===== config.mk =====
export PLATFORM = asap7
export DESIGN_NAME = char_pulse_rx
export DESIGN_NICKNAME = d
export VERILOG_FILES = /design/src/rtl/char_pulse_rx.sv
export SDC_FILE = /design/constraint.sdc
export NUM_CORES = 1
export LEC_CHECK = 0
export BUFFER_PORTS_ARGS = -buffer_cell BUFx2_ASAP7_75t_R
export CORE_MARGIN = 0.75
export CORE_UTILIZATION = 28
export CORNER = TC
export CTS_CLUSTER_SIZE = 30
export DETAILED_ROUTE_END_ITERATION = 10
export PLACE_DENSITY = 0.52
export SLEW_MARGIN = 30
export SYNTH_ARGS = -nofsm -noshare
export SYNTH_HDL_FRONTEND = slang
export SYNTH_SLANG_ARGS = --single-unit

===== constraint.sdc =====
# times in ps, capacitances in fF
create_clock -name clk -period 600 [get_ports clk]
set_input_delay 0 -clock clk [delete_from_list [all_inputs] [get_ports clk]]
set_output_delay 0 -clock clk [all_outputs]
set_load 2 [all_outputs]

===== src/rtl/char_pulse_rx.sv =====
// Character pulse receiver: synchronizes an asynchronous pulse line, measures the
// high width of each pulse and enforces the width window and the minimum low gap between pulses.
module char_pulse_rx #(
  parameter int NOMINAL = 65,
  parameter int TOL     = 2,
  parameter int GAP_MIN = 8
) (
  input  logic        clk,
  input  logic        reset,
  input  logic        in,
  output logic        valid,
  output logic        err,
  output logic [1:0]  err_code,
  output logic [8:0]  width,
  output logic        busy,
  output logic [15:0] char_count
);

  localparam int GAP_W = (GAP_MIN < 2) ? 1 : $clog2(GAP_MIN + 1);

  localparam logic [8:0]       CNT_MAX   = '1;
  localparam logic [8:0]       SHORT_LIM = 9'(NOMINAL - TOL);
  localparam logic [8:0]       LONG_LIM  = 9'(NOMINAL + TOL);
  localparam logic [GAP_W-1:0] GAP_LAST  = GAP_W'(GAP_MIN - 1);
  localparam logic [15:0]      CHAR_MAX  = '1;

  localparam logic [1:0] ERR_NONE  = 2'b00;
  localparam logic [1:0] ERR_SHORT = 2'b01;
  localparam logic [1:0] ERR_LONG  = 2'b10;
  localparam logic [1:0] ERR_GAP   = 2'b11;

  typedef enum logic [2:0] {
    ST_ARM,
    ST_IDLE,
    ST_HIGH,
    ST_LONG,
    ST_GAP
  } state_e;

  logic             sync1_q;
  logic             s_q;
  logic [1:0]       prime_q;

  state_e           state_q, state_d;
  logic [8:0]       cnt_q, cnt_d;
  logic [GAP_W-1:0] gap_q, gap_d;
  logic [8:0]       width_q, width_d;
  logic             valid_q, valid_d;
  logic             err_q, err_d;
  logic [1:0]       code_q, code_d;
  logic [15:0]      char_count_q, char_count_d;

  // prime_q marks when s_q carries a real sample of in rather than the reset
  // value, so ARM cannot mistake a line held high through reset for a low level.
  // NOTE: sequential state is updated with non-blocking assignments only, so every
  // flop samples the pre-edge value of the others regardless of evaluation order.
  always_ff @(posedge clk) begin
    if (reset) begin
      sync1_q <= 1'b0;
      s_q     <= 1'b0;
      prime_q <= 2'b00;
    end else begin
      sync1_q <= in;
      s_q     <= sync1_q;
      prime_q <= {prime_q[0], 1'b1};
    end
  end

  // NOTE: every output of this block gets a default first; a path that leaves a
  // signal unassigned would otherwise infer a latch.
  always_comb begin
    state_d = state_q;
    cnt_d   = cnt_q;
    gap_d   = gap_q;
    width_d = width_q;
    valid_d = 1'b0;
    err_d   = 1'b0;
    code_d  = ERR_NONE;

    unique case (state_q)
      ST_ARM: begin
        if (!s_q && prime_q[1]) state_d = ST_IDLE;
      end

      ST_IDLE: begin
        if (s_q) begin
          state_d = ST_HIGH;
          cnt_d   = 9'd1;
        end
      end

      ST_HIGH: begin
        if (s_q) begin
          cnt_d = cnt_q + 9'd1;
          if (cnt_q == LONG_LIM) state_d = ST_LONG;
        end else begin
          width_d = cnt_q;
          if (cnt_q >= SHORT_LIM) begin
            valid_d = 1'b1;
          end else begin
            err_d  = 1'b1;
            code_d = ERR_SHORT;
          end
          state_d = ST_GAP;
          gap_d   = GAP_W'(1);
        end
      end

      ST_LONG: begin
        if (s_q) begin
          if (cnt_q != CNT_MAX) cnt_d = cnt_q + 9'd1;
        end else begin
          width_d = cnt_q;
          err_d   = 1'b1;
          code_d  = ERR_LONG;
          state_d = ST_GAP;
          gap_d   = GAP_W'(1);
        end
      end

      ST_GAP: begin
        // A rising edge inside the gap is rejected unmeasured; ARM waits for the line to drop.
        if (s_q) begin
          err_d   = 1'b1;
          code_d  = ERR_GAP;
          state_d = ST_ARM;
        end else begin
          gap_d = gap_q + GAP_W'(1);
          if (gap_q >= GAP_LAST) state_d = ST_IDLE;
        end
      end

      default: state_d = ST_ARM;
    endcase
  end

  always_comb begin
    char_count_d = char_count_q;
    if (valid_d && (char_count_q != CHAR_MAX)) char_count_d = char_count_q + 16'd1;
  end

  always_ff @(posedge clk) begin
    if (reset) begin
      state_q      <= ST_ARM;
      cnt_q        <= '0;
      gap_q        <= '0;
      width_q      <= '0;
      valid_q      <= 1'b0;
      err_q        <= 1'b0;
      code_q       <= ERR_NONE;
      char_count_q <= '0;
    end else begin
      state_q      <= state_d;
      cnt_q        <= cnt_d;
      gap_q        <= gap_d;
      width_q      <= width_d;
      valid_q      <= valid_d;
      err_q        <= err_d;
      code_q       <= code_d;
      char_count_q <= char_count_d;
    end
  end

  assign valid      = valid_q;
  assign err        = err_q;
  assign err_code   = code_q;
  assign width      = width_q;
  assign char_count = char_count_q;
  assign busy       = (state_q == ST_HIGH) || (state_q == ST_LONG) || (state_q == ST_GAP);

endmodule


# == After elaboration in Yosys (flattened, before gate mapping) ==
# Cells that the tools add are included.
# totals
reg_bits,49
# op_classes
add_sub_neg,3
n_lt_le_gt_ge,2
eq_ne,17
muxes,30
bitwise_logic,1
n_reduce_logical,13
# op_table
operator,n
2-to-1 mux 9 bit,4
one-hot mux 9 bit (3 select lines),1
2-to-1 mux 3 bit,7
"adder 16 x 1 -> 16 bit, second input constant",1
"!= test 16 bit, second input constant",1
"!= test 2 bit, second input constant",8
one-hot mux 3 bit (5 select lines),1
2-to-1 mux 1 bit,10
AND reduction 5 bit,2
"adder 9 x 1 -> 9 bit, second input constant",1
"equality test 9 x 7 -> 1 bit, second input constant",1
">= comparator 9 x 6 -> 1 bit, second input constant",1
"!= test 9 bit, second input constant",1
2-to-1 mux 4 bit,2
one-hot mux 4 bit (2 select lines),1
"equality test 3 x 2 -> 1 bit, second input constant",2
"!= test 3 bit, second input constant",2
one-hot mux 2 bit (3 select lines),1
"adder 4 x 1 -> 4 bit, second input constant",1
">= comparator 4 x 3 -> 1 bit, second input constant",1
2-to-1 mux 2 bit,2
"equality test 3 x 1 -> 1 bit, second input constant",1
"equality test 3 bit, second input constant",1
logical NOT 3 bit,1
10 further kinds,12

# == Depth between registers and ports, before layout ==
# Gate-level depths: netlist of run 1.
# depth
word_depth,5
ltp_mapped,8
depth_no_buf,5

# == Worst setup path after synthesis of run 1 ==
# No wires, ideal clock.
# synth_path
path_kind,register -> register
start,register char_count_q[0] (netlist: char_count[0])
end,register char_count_q[9] (netlist: char_count[9])
t_arrival_ps,276.0
required_ps,579.9
setup_slack_ps,303.8
path_stages_with_launch,7
cell_sequence,DFFHQNx1 OR4x1 OR3x1 OA211x2 BUFx2 NAND2x1 OA211x2
# synth_between
elab_chain_cells,2
elab_cells_between_ends,3
classes_between,add/sub (1); eq/ne (1); reduce/logical (1)
# synth_lines
item,line_no,source
from (decl),51,"logic [15:0] char_count_q, char_count_d;"
from (signal assigned),160,char_count_q <= char_count_d;
"parallel branches: the longest is 2 deep, another holds adder 16 x 1 -> 16 bit",n/a,
# Several ways; the timed one is not identified.
# A chain may end at the register's enable or synchronous reset.

# == Worst setup path after layout of run 1 ==
# layout_path
start,register cnt_q[2]
end,register char_count_q[15] (netlist: char_count[15])
# layout_between
elab_chain_cells,5
# layout_lines
item,line_no,source
from (decl),45,"logic [8:0] cnt_q, cnt_d;"
from (signal assigned),154,cnt_q <= cnt_d;
>= comparator 9 x 6 -> 1 bit,98,if (cnt_q >= SHORT_LIM) begin
2-to-1 mux 1 bit,98,
2-to-1 mux 1 bit,93,if (s_q) begin
2-to-1 mux 1 bit,80,unique case (state_q)
logical AND 1 bit,139,if (valid_d && (char_count_q != CHAR_MAX)) char_count_d = char_count_q + 16'd1;
# No other way between the ends.

==> flow_summary.ini, run 1 <==
[routing]
dr.first_iter.drc_count = 42
drt_wl_total_um = 645
wl_per_cell_um = 1.66
drtAntennaViolNets = 0
drc = 0
first_pass_iters = 3
vias_per_cell = 6.32
vias = 2454

[setup_path]
cp.arrival_ps = 358
required_ps = 645
cp_cell_sequence = OR5x1, OA21x2, OR4x1, OR3x1, AOI21x1
cp-end-kind = flip-flop
crit_buf_inv = 0
reg2reg_depth = 5
crit_type = reg -> reg
regToRegStartpoint = cnt_q[2]
worstPathMaxFanout = 7
worst_setup_path_start_kind = flip-flop
cp_top_family = simple AND/OR/NAND/NOR gates
crit_path_max_incr_delay_ps = 76
worst_path_max_delay_cell = OR5x1
worstReg2RegEnd = char_count[15]
reg2reg_setup_slack_ps = 287

[timing]
slew_viol_final = 0
period_minus_slack_ps = 313
fmax_ghz = 3.20
finalCritPeriodShare = 0.521
fin_tns_setup_ps = 0
slew-limit-headroom = 0.582
worst_slew_pin_slew_ps = 134
finalHoldViolations = 0
setup-violations-final = 0
rsz0062_at_grt = false
clock_skew_ps = 3.37

[hold_path]
min_path_type = in -> reg
holdPathStages = 5
min_to = sync1_q
hp-start = in

[global_routing]
grt_max_degree = 39
grt_pass1_wl_um = 1070
gr-total-overflow = 0
grt_pass1_vias = 2332
grt.total_usage = 0.0502

[final_layout]
mostFrequentLayoutCell = DFFHQNx1
nFillCells = 625
seq_area_sq_um = 14.3
finalNonFillerCells = 388
diodes = 0
final_layout_size_suffix_gt1_frac = 0.288
mostFrequentLayoutCells = DFFHQNx1, INVx1, BUFx2
final_nets = 310
multiInputGateArea_sq_um = 17.0
area_delta_synth_final_pct = 12.9

[pwr]
power.share.clock = 0.318
leakagePower_uw = 0.0360
combPwrFrac = 0.070
peakVddDrop_mv = 1.20
p_per_area_nw_per_um2 = 4140
seqPwrFrac = 0.613
swShare = 0.231
switching_power_uw = 37.5
intPower_uw = 125
power.total_uw = 162

[placed_design]
dp.final_hpwl_um = 458
io_buffers = 32
place_congestion = 0.566
dp_cells = 376

[yosys]
netlist_instances = 280
syn_area_sq_um = 34.7
yosys_warnings = 1
async_reset_ff_frac = 0
syn_area_per_cell_sq_um = 0.124
synth_cell_types = 31
ys_seq_area_frac = 0.411
ys_seq_elements = 49
synth_flop_cell = DFFHQNx1
synth_fp_nets = 283

[die]
chipWidth_um = 12.6
io-pin-count = 33
core_sq_um = 123
start_util = 0.282
dieArea_sq_um = 160
die_y_um = 12.6
num_rows = 41

[clock_tree]
clock_sinks = 49
clockBufferDepth = 2
clockRootBuffer = BUFx4
cts-hold-fix-buffers = 6
cts_resized = 0
clk_pin_slew_ps = 27
cts_setup_buffers = 0
clk_latency_ps = 58
cts_tree = built
h-tree-depth = 2
cts_buffers = 5

[status]
outcome = completed

[run]
maxCapViolations = 0
synthesized netlist by cell type, types with 2 or more instances:
| cell | n | area, sq um |
|---|---|---|
| AND2x2 | 9 | 0.787 |
| AND3x1 | 18 | 1.57 |
| AND4x1 | 4 | 0.408 |
| AND5x1 | 5 | 0.583 |
| AO21x1 | 19 | 1.66 |
| AO32x1 | 5 | 0.583 |
| AOI21x1 | 6 | 0.700 |
| BUFx2 | 16 | 1.17 |
| DFFHQNx1 | 49 | 14.3 |
| INVx1 | 46 | 2.01 |
| NAND2x1 | 18 | 1.57 |
| NOR2x1 | 13 | 1.14 |
| OA211x2 | 14 | 1.63 |
| OA21x2 | 7 | 0.714 |
| OAI21x1 | 5 | 0.583 |
| OR2x2 | 6 | 0.525 |
| OR3x1 | 15 | 1.31 |
| OR4x1 | 5 | 0.510 |
| OR5x1 | 7 | 0.816 |
| XOR2x2 | 2 | 0.321 |
metrics by stage:
step / setup WS (ps) / hold WS (ps) / util / instance area, sq um
after CTS: 288 / 8.38 / 0.319 / 39.2
final: 287 / 8.55 / 0.319 / 39.2
after global routing: 278 / 8.52 / 0.319 / 39.2
after global placement: 289 / 23.7 / 0.309 / 38.1
after floorplan: 304 / 6.05 / - / 34.7
after detailed placement: 286 / 24.0 / 0.309 / 38.1
worst min-delay path, cell delays in order:
cell and delay [ps]:
BUFx2 15, BUFx2 17, BUFx2 17, AND2x2 17, BUFx2 17
cell families after synthesis:
family	count (synthesis)	share of synthesized area
AO/OA/AOI/OAI	62	0.202
flip-flops	49	0.411
XOR/XNOR	3	0.0138
AND/OR/NAND/NOR	102	0.274
buffers and inverters	64	0.0982
metal layers:
layer | global-route usage | wire, um
M4 | 0.0188 | 49
M5 | 0.0106 | 10
M7 | 0 | 0
M3 | 0.0975 | 301
M2 | 0.118 | 284
M6 | 0 | 0
power groups by stage:
stage               logic, uW  clock network [uW]  registers [uW]
floorplan                11.4                   0             102
global placement         10.7                   0             104
detailed placement       10.7                   0             104
CTS                      11.4                52.5            99.5
global route             12.1                55.4            99.6
finish                   11.3                51.6            99.5
worst max path at each step:
| stage | startpoint | to | slack, ps | depth (start not counted) |
|---|---|---|---|---|
| 2_1_floorplan | char_count[0] | char_count[9] | 304 | 6 |
| 3_3_place_gp | cnt_q[0] | char_count[10] | 289 | 5 |
| 3_5_place_dp | cnt_q[0] | char_count[10] | 286 | 5 |
| 4_1_cts | cnt_q[1] | char_count[10] | 288 | 5 |
| 5_1_grt | cnt_q[1] | char_count[10] | 278 | 5 |
| 6_report | cnt_q[2] | char_count[15] | 287 | 5 |
layout make-up:
type / count / area share
multi-input combinational: 167 / 0.434
sequential: 49 / 0.364
timing repair buffer: 38 / 0.0706
tap: 82 / 0.0609
inverter: 46 / 0.0517
clock buffer: 6 / 0.0182
state kept, by name (all words and copies together) (netlist names):
signal      cells
err             1
gap_q           4
char_count     16
state_q         3
prime_q         2
s_q             1
valid           1
sync1_q         1
width           9
err_code        2
cnt_q           9
Note: power is estimated with default switching activity, not from simulation.
==> run 2, diff against run 1 <==
Clock period 600 ps to 300 ps, I/O delays scaled along.
==> run 2 against run 1 <==
  * Cell count increased by 5.7%
  * Die area stayed put
  * Wire length is 2.9% higher
  * Clock-buffer cell count increased by 1
  * Via count is 1.8% higher
  * Critical path type unchanged
  * Critical endpoint unchanged
  * Highest routed layer unchanged
==> flow_summary.ini, run 2 (same netlist as run 1, synthesis figures left out) <==
[status]
outcome = completed

[timing]
period_minus_slack_ps = 286
fin_tns_setup_ps = 0
slew_viol_final = 0
clock_skew_ps = 4.36
setup_slack_ps = 14.0
fmax_ghz = 3.50
slew-limit-headroom = 0.761
finalCritPeriodShare = 0.953
worst_slew_pin_slew_ps = 76.4
setup-violations-final = 0
whs_ps = 2.52
finalHoldViolations = 0
rsz0062_at_grt = false

[placed_design]
dp.final_hpwl_um = 490
dp_slack_ps = 14.8
place_congestion = 0.541
io_buffers = 32

[routing]
vias_per_cell = 6.10
drt_wl_total_um = 664
first_pass_iters = 3
dr.first_iter.drc_count = 41
vias = 2499
drc = 0
drtAntennaViolNets = 0
wl_per_cell_um = 1.62

[die]
core_sq_um = 123
num_rows = 41
dieArea_sq_um = 160
die_y_um = 12.6
chipWidth_um = 12.6
start_util = 0.282
io-pin-count = 33

[setup_path]
worst_setup_path_start_kind = flip-flop
required_ps = 345
cp.arrival_ps = 331
crit_type = reg -> reg
worstPathMaxFanout = 6
cp-end-kind = flip-flop

[clock_tree]
cts_buffers = 5
cts_setup_buffers = 0
clockRootBuffer = BUFx4
clock_sinks = 49
h-tree-depth = 2
clk_pin_slew_ps = 30
clk_latency_ps = 59
clockBufferDepth = 2
cts_tree = built

[global_routing]
grt_pass1_vias = 2410
grt_pass1_wl_um = 1090
gr-total-overflow = 0
grt_max_degree = 28
grt.total_usage = 0.0518

[pwr]
power.total_uw = 362
p_per_area_nw_per_um2 = 8710
leakagePower_uw = 0.0409
peakVddDrop_mv = 2.52

[final_layout]
nFillCells = 603
final_layout_size_suffix_gt1_frac = 0.332
final_nets = 330
largest_reg_flops = 16
mostFrequentLayoutCells = DFFHQNx1, INVx1, BUFx2
diodes = 0
area_delta_synth_final_pct = 19.6
mostFrequentLayoutCell = DFFHQNx1

[run]
maxCapViolations = 0

[hold_path]
min_path_type = in -> reg
-- run 2: layer usage --
layer  wire length, um  vias to the layer above  share of wire  global-route usage
M7                   0                        -              0                   0
M5                  12                        0          0.018              0.0122
M3                 311                       86           0.47              0.0992
M2                 301                     1346           0.45               0.123
M1                   -                     1050              -                   -
M4                  38                       17          0.057              0.0186
M6                   0                        0              0                   0
-- run 2: worst paths after layout --
kind	depth (start not counted)	start	end	slack (ps)
setup reg to reg	5	cnt_q[2]	char_count[15]	14
hold / removal	4	reset	state_q[2]	3
hold reg to reg	1	prime_q[0]	prime_q[1]	47
setup / recovery	5	cnt_q[2]	char_count[15]	14
-- run 2: critical path: stages, from the launching register on --
cell,delay (ps)
DFFHQNx1,57
OR5x1,66
OA21x2,41
OR4x1,53
OR3x1,40
AOI21x1,14
-- run 2: cell type report --
class	instances	area, sq um	share of cell area
Clock buffer	7	1.06	0.0256
Sequential cell	49	14.3	0.344
Multi-Input combinational cell	167	17.0	0.410
Tap cell	82	2.39	0.0576
Timing Repair Buffer	58	4.67	0.112
Clock inverter	1	0.0729	0.00176
Inverter	46	2.01	0.0484
-- run 2: where the power goes --
group / internal (uW) / switching (uW) / total (uW) / leakage [uW]
sequential: 195 / 1.71 / 197 / 0.0108
combinational: 12.6 / 15.1 / 27.7 / 0.0286
clock: 70.9 / 66.2 / 137 / 0.00153
total: 279 / 83.0 / 362 / 0.0409
-- run 2: through the flow --
stage	cells	instance area, sq um	util
2_1_floorplan	280	34.7	-
3_3_place_gp	398	40.1	0.326
3_5_place_dp	398	40.1	0.326
4_1_cts	410	41.5	0.337
5_1_grt	410	41.5	0.337
6_report	410	41.5	0.337
-- run 2: repair_timing --
item / 4_1_cts / 5_1_grt
gates resized for setup: 0 / 0
hold endpoints to repair: 9 / 0
hold buffers: 4 / 0
==> run 3, diff against run 2 <==
Clock period 300 ps to 348 ps, I/O delays scaled along.
==> run 3 against run 2 <==
  * Global-route usage down 0.17 points
  * Cell count is 2.7% lower
  * Die area unchanged
  * Fmax decreased by 5.7%
  * Clock-buffer cell count is 1 higher
  * Critical path type unchanged
==> flow_summary.ini, run 3 (same netlist as run 1, synthesis figures left out) <==
[setup_path]
worst_path_max_delay_cell = OR5x1
cp_top_family = simple AND/OR/NAND/NOR gates
reg2reg_setup_slack_ps = 45
crit_type = reg -> reg
worstPathMaxFanout = 15
required_ps = 395
crit_buf_inv = 0
worst_setup_path_start_kind = flip-flop
crit_path_max_incr_delay_ps = 76
cp-end-kind = flip-flop
cp_cell_sequence = OR5x1, OAI21x1, OA211x2, AND5x1, OA21x2
cp.arrival_ps = 350

[final_layout]
design_area_sq_um = 40.3
final_layout_size_suffix_gt1_frac = 0.309
final_nets = 319
mostFrequentLayoutCell = DFFHQNx1
diodes = 0
mostFrequentLayoutCells = DFFHQNx1, INVx1, BUFx2
final_util = 0.327
nFillCells = 601
largest_reg_flops = 16
seq_area_sq_um = 14.3
multiInputGateArea_sq_um = 17.0
area_delta_synth_final_pct = 16.0

[clock_tree]
clockBufferDepth = 2
cts_buffers = 5
clockRootBuffer = BUFx4
h-tree-depth = 2
clk_pin_slew_ps = 26
cts_tree = built
clk_latency_ps = 58
clock_sinks = 49

[routing]
drtAntennaViolNets = 0
m3_length_um = 293
dr_wl_m4_um = 42
dr.first_iter.drc_count = 66
vias = 2432
drc = 0
wl_per_cell_um = 1.61
first_pass_iters = 2
drt_wl_total_um = 642
vias_per_cell = 6.10
wl_m2_um = 297

[status]
outcome = completed

[timing]
worst_slew_pin_slew_ps = 82.7
slew-limit-headroom = 0.742
period_minus_slack_ps = 303
setup-violations-final = 0
setup_slack_ps = 44.6
finalHoldViolations = 0
slew_viol_final = 0
clock_skew_ps = 3.91
finalCritPeriodShare = 0.872
fmax_ghz = 3.30
fin_tns_setup_ps = 0
rsz0062_at_grt = false

[global_routing]
grt_pass1_vias = 2323
grt_pass1_wl_um = 1060
grt_max_degree = 31
grt.total_usage = 0.0501
gr-total-overflow = 0

[die]
start_util = 0.282
io-pin-count = 33
die_y_um = 12.6
dieArea_sq_um = 160
core_sq_um = 123
chipWidth_um = 12.6
num_rows = 41

[placed_design]
dp.final_hpwl_um = 470
io_buffers = 32
dp_slack_ps = 42.4
place_congestion = 0.546
placed_cell_area_sq_um = 38.9

[run]
maxCapViolations = 0

[hold_path]
min_path_type = in -> reg

[pwr]
peakVddDrop_mv = 2.49
p_per_area_nw_per_um2 = 7280
leakagePower_uw = 0.0380
==> run 3: cell type report <==
class / count / share of cell area
Clock buffer: 8 / 0.0235
Inverter: 46 / 0.0499
Multi-Input combinational cell: 167 / 0.423
Sequential cell: 49 / 0.355
Tap cell: 82 / 0.0593
Timing Repair Buffer: 47 / 0.0897
==> run 3: final timing paths <==
check	endpoint	startpoint	depth (start not counted)
max	char_count[10]	cnt_q[3]	5
min	char_count[11]	reset	4
max reg2reg	char_count[10]	cnt_q[3]	5
min reg2reg	s_q	sync1_q	1
==> run 3: layer usage <==
metal  GRT usage  share of wire  vias to the layer above
M1             -              -                     1028
M2         0.122           0.46                     1287
M3        0.0956           0.46                       97
M4        0.0184          0.065                       20
M5       0.00908          0.012                        0
M6             0              0                        0
M7             0              0                        -
==> run 3: worst register-to-register path: stages, from the launching register on <==
cell and delay (ps):
DFFHQNx1 68, OR5x1 76, OAI21x1 24, OA211x2 56, AND5x1 48, OA21x2 22
==> run 3: where the power goes <==
part / leakage [uW] / switching (uW) / internal [uW]
clock network: 0.00118 / 52.1 / 48.6
logic: 0.0260 / 13.0 / 10.0
registers: 0.0108 / 1.19 / 168
total: 0.0380 / 66.3 / 227
==> run 3: timing repair <==
action / CTS / global route
setup buffers: 0 / 0
hold buffers: 6 / 0
resized for setup: 0 / 0
hold endpoints to repair: 11 / 0
==> run 3: metrics by stage <==
| step | total power (uW) | cells | hold slack (ps) |
|---|---|---|---|
| finish | 293 | 399 | 8.33 |
| detailed placement | 199 | 385 | 23.7 |
| CTS | 296 | 399 | 6.32 |
| global placement | 199 | 385 | 23.7 |
| floorplan | 196 | 280 | 6.05 |
| global route | 301 | 399 | 7.13 |
